<file path="src/rtl/axi_stream_rx_fifo.sv">
// ---------------------------------------------------------------------------
// axi_stream_rx_fifo
//
// AXI-Stream receive buffer between the external stream source and the
// authentication core input. Beats are held in a first-word-fall-through
// FIFO of DEPTH entries together with their TKEEP/TLAST sideband.
//
// Ports
//   clk        rising-edge clock
//   reset      asynchronous, active-high reset
//   s_valid    system-side TVALID
//   s_ready    system-side TREADY (registered)
//   s_data     system-side TDATA
//   s_keep     system-side TKEEP
//   s_last     system-side TLAST
//   m_valid    internal-side valid, high while the FIFO holds data
//   m_ready    internal-side ready
//   m_data     head-entry data (fall-through)
//   m_keep     head-entry keep (fall-through)
//   m_last     head-entry last (fall-through)
//   level      current occupancy, 0..DEPTH
//   pkt_count  packets delivered (m_last handshakes), wraps
//   proto_err  sticky flag: s_valid withdrawn before its handshake
// ---------------------------------------------------------------------------
module axi_stream_rx_fifo #(
    parameter int DATA_WIDTH = 512,
    parameter int DEPTH      = 4,
    parameter int CNT_WIDTH  = 16
) (
    input  logic                         clk,
    input  logic                         reset,
    input  logic                         s_valid,
    output logic                         s_ready,
    input  logic [DATA_WIDTH-1:0]        s_data,
    input  logic [DATA_WIDTH/8-1:0]      s_keep,
    input  logic                         s_last,
    output logic                         m_valid,
    input  logic                         m_ready,
    output logic [DATA_WIDTH-1:0]        m_data,
    output logic [DATA_WIDTH/8-1:0]      m_keep,
    output logic                         m_last,
    output logic [$clog2(DEPTH+1)-1:0]   level,
    output logic [CNT_WIDTH-1:0]         pkt_count,
    output logic                         proto_err
);

    localparam int KEEP_WIDTH = DATA_WIDTH / 8;
    localparam int PTR_WIDTH  = $clog2(DEPTH);
    localparam int LVL_WIDTH  = $clog2(DEPTH + 1);

    // Storage is deliberately left unreset; only entries between rptr and
    // wptr are ever observed while m_valid is high.
    logic [DATA_WIDTH-1:0] data_mem_r [DEPTH];
    logic [KEEP_WIDTH-1:0] keep_mem_r [DEPTH];
    logic                  last_mem_r [DEPTH];

    logic [PTR_WIDTH-1:0]  wptr_r;
    logic [PTR_WIDTH-1:0]  rptr_r;
    logic [LVL_WIDTH-1:0]  level_r;
    logic [LVL_WIDTH-1:0]  level_next_s;
    logic                  s_ready_r;
    logic                  m_valid_r;
    logic [CNT_WIDTH-1:0]  pkt_count_r;
    logic                  held_r;
    logic                  proto_err_r;
    logic                  push_s;
    logic                  pop_s;

    assign push_s = s_valid & s_ready_r;
    assign pop_s  = m_valid_r & m_ready;

    // Occupancy after the current edge; push and pop together cancel out.
    always_comb begin
        level_next_s = level_r;
        case ({push_s, pop_s})
            2'b10:   level_next_s = level_r + LVL_WIDTH'(1);
            2'b01:   level_next_s = level_r - LVL_WIDTH'(1);
            default: level_next_s = level_r;
        endcase
    end

    // Entry write on an accepted beat.
    always_ff @(posedge clk) begin
        if (push_s) begin
            data_mem_r[wptr_r] <= s_data;
            keep_mem_r[wptr_r] <= s_keep;
            last_mem_r[wptr_r] <= s_last;
        end else begin
            data_mem_r[wptr_r] <= data_mem_r[wptr_r];
            keep_mem_r[wptr_r] <= keep_mem_r[wptr_r];
            last_mem_r[wptr_r] <= last_mem_r[wptr_r];
        end
    end

    // Pointers, occupancy and the registered handshake flags.
    // m_valid is registered from level_next so it always equals (level != 0)
    // while staying a flop output.
    always_ff @(posedge clk or posedge reset) begin
        if (reset) begin
            wptr_r    <= PTR_WIDTH'(0);
            rptr_r    <= PTR_WIDTH'(0);
            level_r   <= LVL_WIDTH'(0);
            s_ready_r <= 1'b0;
            m_valid_r <= 1'b0;
        end else begin
            if (push_s) begin
                wptr_r <= wptr_r + PTR_WIDTH'(1);
            end else begin
                wptr_r <= wptr_r;
            end
            if (pop_s) begin
                rptr_r <= rptr_r + PTR_WIDTH'(1);
            end else begin
                rptr_r <= rptr_r;
            end
            level_r   <= level_next_s;
            s_ready_r <= (level_next_s < LVL_WIDTH'(DEPTH));
            m_valid_r <= (level_next_s != LVL_WIDTH'(0));
        end
    end

    // Delivered-packet counter, wraps naturally.
    always_ff @(posedge clk or posedge reset) begin
        if (reset) begin
            pkt_count_r <= CNT_WIDTH'(0);
        end else if (pop_s && last_mem_r[rptr_r]) begin
            pkt_count_r <= pkt_count_r + CNT_WIDTH'(1);
        end else begin
            pkt_count_r <= pkt_count_r;
        end
    end

    // Protocol monitor: a beat offered but not taken must stay valid.
    always_ff @(posedge clk or posedge reset) begin
        if (reset) begin
            held_r      <= 1'b0;
            proto_err_r <= 1'b0;
        end else begin
            held_r      <= s_valid & ~s_ready_r;
            proto_err_r <= proto_err_r | (held_r & ~s_valid);
        end
    end

    assign s_ready   = s_ready_r;
    assign m_valid   = m_valid_r;
    assign m_data    = data_mem_r[rptr_r];
    assign m_keep    = keep_mem_r[rptr_r];
    assign m_last    = last_mem_r[rptr_r];
    assign level     = level_r;
    assign pkt_count = pkt_count_r;
    assign proto_err = proto_err_r;

endmodule

</file>
<file path="config.mk">
export PLATFORM = asap7
export DESIGN_NAME = axi_stream_rx_fifo
export DESIGN_NICKNAME = d
export VERILOG_FILES = /design/src/rtl/axi_stream_rx_fifo.sv
export SDC_FILE = /design/constraint.sdc
export NUM_CORES = 2
export LEC_CHECK = 0
export ABC_AREA = 1
export BUFFER_PORTS_ARGS = -buffer_cell BUFx2_ASAP7_75t_R
export CAP_MARGIN = 10
export CORE_MARGIN = 2.5
export CORE_UTILIZATION = 40
export CORNER = BC
export DETAILED_ROUTE_END_ITERATION = 16
export SLEW_MARGIN = 20
export SYNTH_ARGS = -nofsm -noshare
export SYNTH_HDL_FRONTEND = slang
export SYNTH_SLANG_ARGS = --single-unit
</file>
<file path="constraint.sdc">
# times in ps, capacitances in fF
create_clock -name clk -period 320 [get_ports clk]
set_clock_uncertainty 20 [all_clocks]
set_input_delay 16 -clock clk [delete_from_list [all_inputs] [get_ports clk]]
set_output_delay 16 -clock clk [all_outputs]
set_load 1 [all_outputs]
</file>
==> summary.txt <==
STA
  • Worst-margin pin slew: 198 ps
  • Tcrit/Tclk final: 123%
  • Smallest hold slack: -67.9 ps
  • Max Slew Vio Count: 0
  • Rel. slew slack: 38.3%
  • Hold Fails Final Rpt: 427
  • Setup_tns: -27387 ps
  • Final Setup Violations: 584
  • Fmax achieved: 2550 MHz
  • Unrepaired setup endpoints after global routing: yes
  • Final worst slack: -72.8 ps
  • Tmin final: 393 ps

Place
  • # port buffers: 1179
  • Final GP Congestion: 0.571
  • Dpl ws: 26.3 ps
  • DP Wirelength: 28700 um
  • Area after DPL: 1520 um2

Die
  • Starting Density: 40.2%
  • Die area: 4280 um2
  • # IOs: 1180
  • Total core area: 3640 um2
  • Rows: 223
  • Chip width: 65.4 um
  • Die Y-Extent: 65.4 um

Pwr
  • Clock share of power: 14.6%
  • Flop pwr share: 34.7%
  • Switch share: 34.1%
  • Int Power: 47.3 mW
  • Worst vdd ir: 14.6 mV
  • Power per cell area: 35400 nW/um2
  • P_leak: 1230 nW
  • Psw: 24.5 mW
  • Combinational power share: 50.7%

Critical path
  • Req. time, crit path: 284 ps
  • Crit-path max FO: 51
  • Slowest stage delay, CP: 46 ps
  • CP max-delay cell: DFFASRHQNx1
  • Worst path cell trace: BUFx3 > BUFx16f > BUFx3 > BUFx16f > BUFx12f > AO21x1 > AO21x1 > NAND2x1 > BUFx2
  • Critical path type: reg2out
  • CP Capture Type: output port
  • Buf/Inv on CP: 6
  • Arrival time at the worst endpoint: 357 ps
  • CP top delay family: buffers and inverters
  • Critical path startpoint category: register

CTS
  • H-tree levels: 3
  • Worst-Skew Late Latency: 102 ps
  • Clock slew seen by the registers of the worst setup and hold paths: 17 ps
  • Root buffer cell: BUFx16f
  • CTS Sinks: 2335
  • Total CTS buffers: 124
  • TritonCTS clock tree: done
  • Clock Tree Buf Depth: 4

Final layout
  • Final core utilization: 55.8%
  • Filler cells: 16015
  • N_diodes: 0
  • Area Overhead vs Synth: 38.9%
  • Share of cells above drive strength 1: 49.5%
  • Final Instance Area: 2030 um2
  • Final nets: 17913

Synthesis
  • Dominant synthesized flop cell: DFFHQNx1
  • Sequential share of the synthesized area: 46.8%
  • Syn Area/Cell: 0.135 um2
  • Synth top area share: 46.1%
  • Area contributors post-synth: DFFHQNx1 (46%), AO21x1 (21%), NAND2x1 (10%)
  • Register bit total from synthesis: 2335
  • Synth Warn #: 1
  • Post-synthesis cell type count: 27
  • Synth Cell Area: 1460 um2
  • Post-synth top cells: AO21x1 (3463), DFFHQNx1 (2308), NAND2x1 (1747)
  • Synth async-reset ratio: 1.16%
  • Cells after Synth: 10856
  • Yosys top cell by area: DFFHQNx1
  • Most frequent cell after synthesis: AO21x1

Global routing
  • First-pass GRT wire length: 62200 um
  • Largest net degree at the start of global routing: 112
  • Remaining Overflow, GRT: 0
  • Total GRT Usage: 11.5%
  • Vias in the first global route: 103071

Routing
  • M2 Wirelength: 15900 um
  • DR iter-0 viols: 2418
  • Via-to-Cell Ratio: 7.26
  • M4 wire len: 6510 um
  • DR pass1 iterations: 4
  • DRT Wirelength: 48400 um
  • Antenna Violating Nets Remaining: 0
  • Remaining DRCs: 0
  • DR WL M3: 23500 um
  • Via count: 131447
  • Routed length per placed instance: 2.67 um

Status
  • Status: finished with violations
  • Violated checks: negative hold slack, negative setup slack

Min path
  • Hold Crit Class: in2reg

Job
  • Max-Cap Viols: 0
-- sequential cells by signal, indices dropped and copies added (netlist names) --
name        flops
last_mem_r      4
keep_mem_r    256
s_ready         1
level           3
data_mem_r   2048
held_r          1
rptr_r          2
pkt_count      16
wptr_r          2
proto_err       1
m_valid         1
-- worst register-to-register path, stage by stage (launching register included) --
cell	delay, ps
DFFASRHQNx1	49
INVx3	11
NAND2x2	6
BUFx2	22
NOR2x2	13
BUFx2	19
NAND2x2	9
BUFx6f	17
BUFx24	36
NAND2x1	89
OA21x2	20
-- kinds of logic (layout without fill, tap and decap cells) --
kind of cell	after synthesis	after routing	share of synthesized area [%]
AND/OR/NAND/NOR	2938	2938	17.7
adder cells (fa/ha/maj)	1	1	0.0140
AO/OA/AOI/OAI	4628	4628	28.9
flip-flops	2335	2335	46.8
XOR/XNOR	17	17	0.187
other	1	27	0.00299
buffers and inverters	936	7487	6.50
-- through the flow --
step                      cells  total power [mW]
final                     18104              71.8
after global routing      18104              73.7
after CTS                 14958              68.1
after detailed placement  12201              56.2
after global placement    12201              55.9
after floorplan           10882              49.5
-- cell usage in the layout, fill, tap and decap left out, types with 2 or more instances in the layout --
cell type and n:
NAND2x2 3, NOR3x1 5, AND3x1 2, OAI21x1 3, BUFx4 13, OA21x2 1154, AO21x1 3463, NOR2x1 1173
BUFx12 27, CKINVDCx8 2, BUFx12f 90, INVx5 9, BUFx3 317, DFFHQNx1 2308, AND3x4 2, TIEHIx1 27
INVx1 36, BUFx16f 19, NAND2x1 1747, AND2x2 2, INVx6 2, NAND3x1 2, BUFx4f 38, XOR2x2 17
CKINVDCx5p33 2, BUFx6f 174, BUFx10 6, BUFx24 133, INVx3 22, AOI21x1 8, BUFx8 3, BUFx2 6588
DFFASRHQNx1 27
-- per-layer routing --
layer	vias up	part of all wire, %	global-route usage (%)
M1	49293	-	-
M2	70691	33	24.0
M3	9932	49	23.0
M4	1491	13	5.34
M5	30	5.1	4.03
M6	10	0.060	0.0358
M7	-	0.048	0
-- what timing repair did --
action                                  in CTS  in global routing
gates resized for setup                    114                334
setup buffers                               18                 72
hold buffers                              2494               3019
pin swaps                                   96                198
endpoints found under the setup margin     577                599
gates cloned                                17                 56
endpoints found under the hold margin     2362               1692
-- worst paths after layout --
| path | from | end | slack (ps) | cells after the start |
|---|---|---|---|---|
| worst min register to register | pkt_count[9] | pkt_count[9] | 20 | 1 |
| worst max-delay path | rptr_r[1] | m_data[282] | -73 | 9 |
| worst max register to register | s_ready | data_mem_r[1][231] | -3 | 10 |
| worst min-delay path | s_data[112] | data_mem_r[2][112] | -68 | 4 |
| min in group asynchronous | reset | pkt_count[9] | -64 | 2 |
| max in group asynchronous | reset | pkt_count[0] | 302 | 2 |
-- power groups by stage --
stage	registers [mW]	clock network (mW)	logic [mW]
after floorplan	24.8	0	24.7
after global placement	25.1	0	30.8
after detailed placement	25.2	0	31.0
after CTS	24.8	10.6	32.7
after global routing	25.2	10.9	37.7
final	24.9	10.5	36.4
-- final cells by class --
cell class	count	area (um2)	share of cell area, %
clock buffer	191	67.0	3.30
clock inverter	37	4.71	0.232
inverter	40	2.23	0.110
multi-input combinational	7584	683	33.7
sequential	2335	683	33.7
tap	671	19.6	0.964
tie	27	1.18	0.0582
timing repair buffer	7217	568	28.0
timing repair inverter	2	0.146	0.00719
Note: power is estimated with default switching activity, not from simulation.
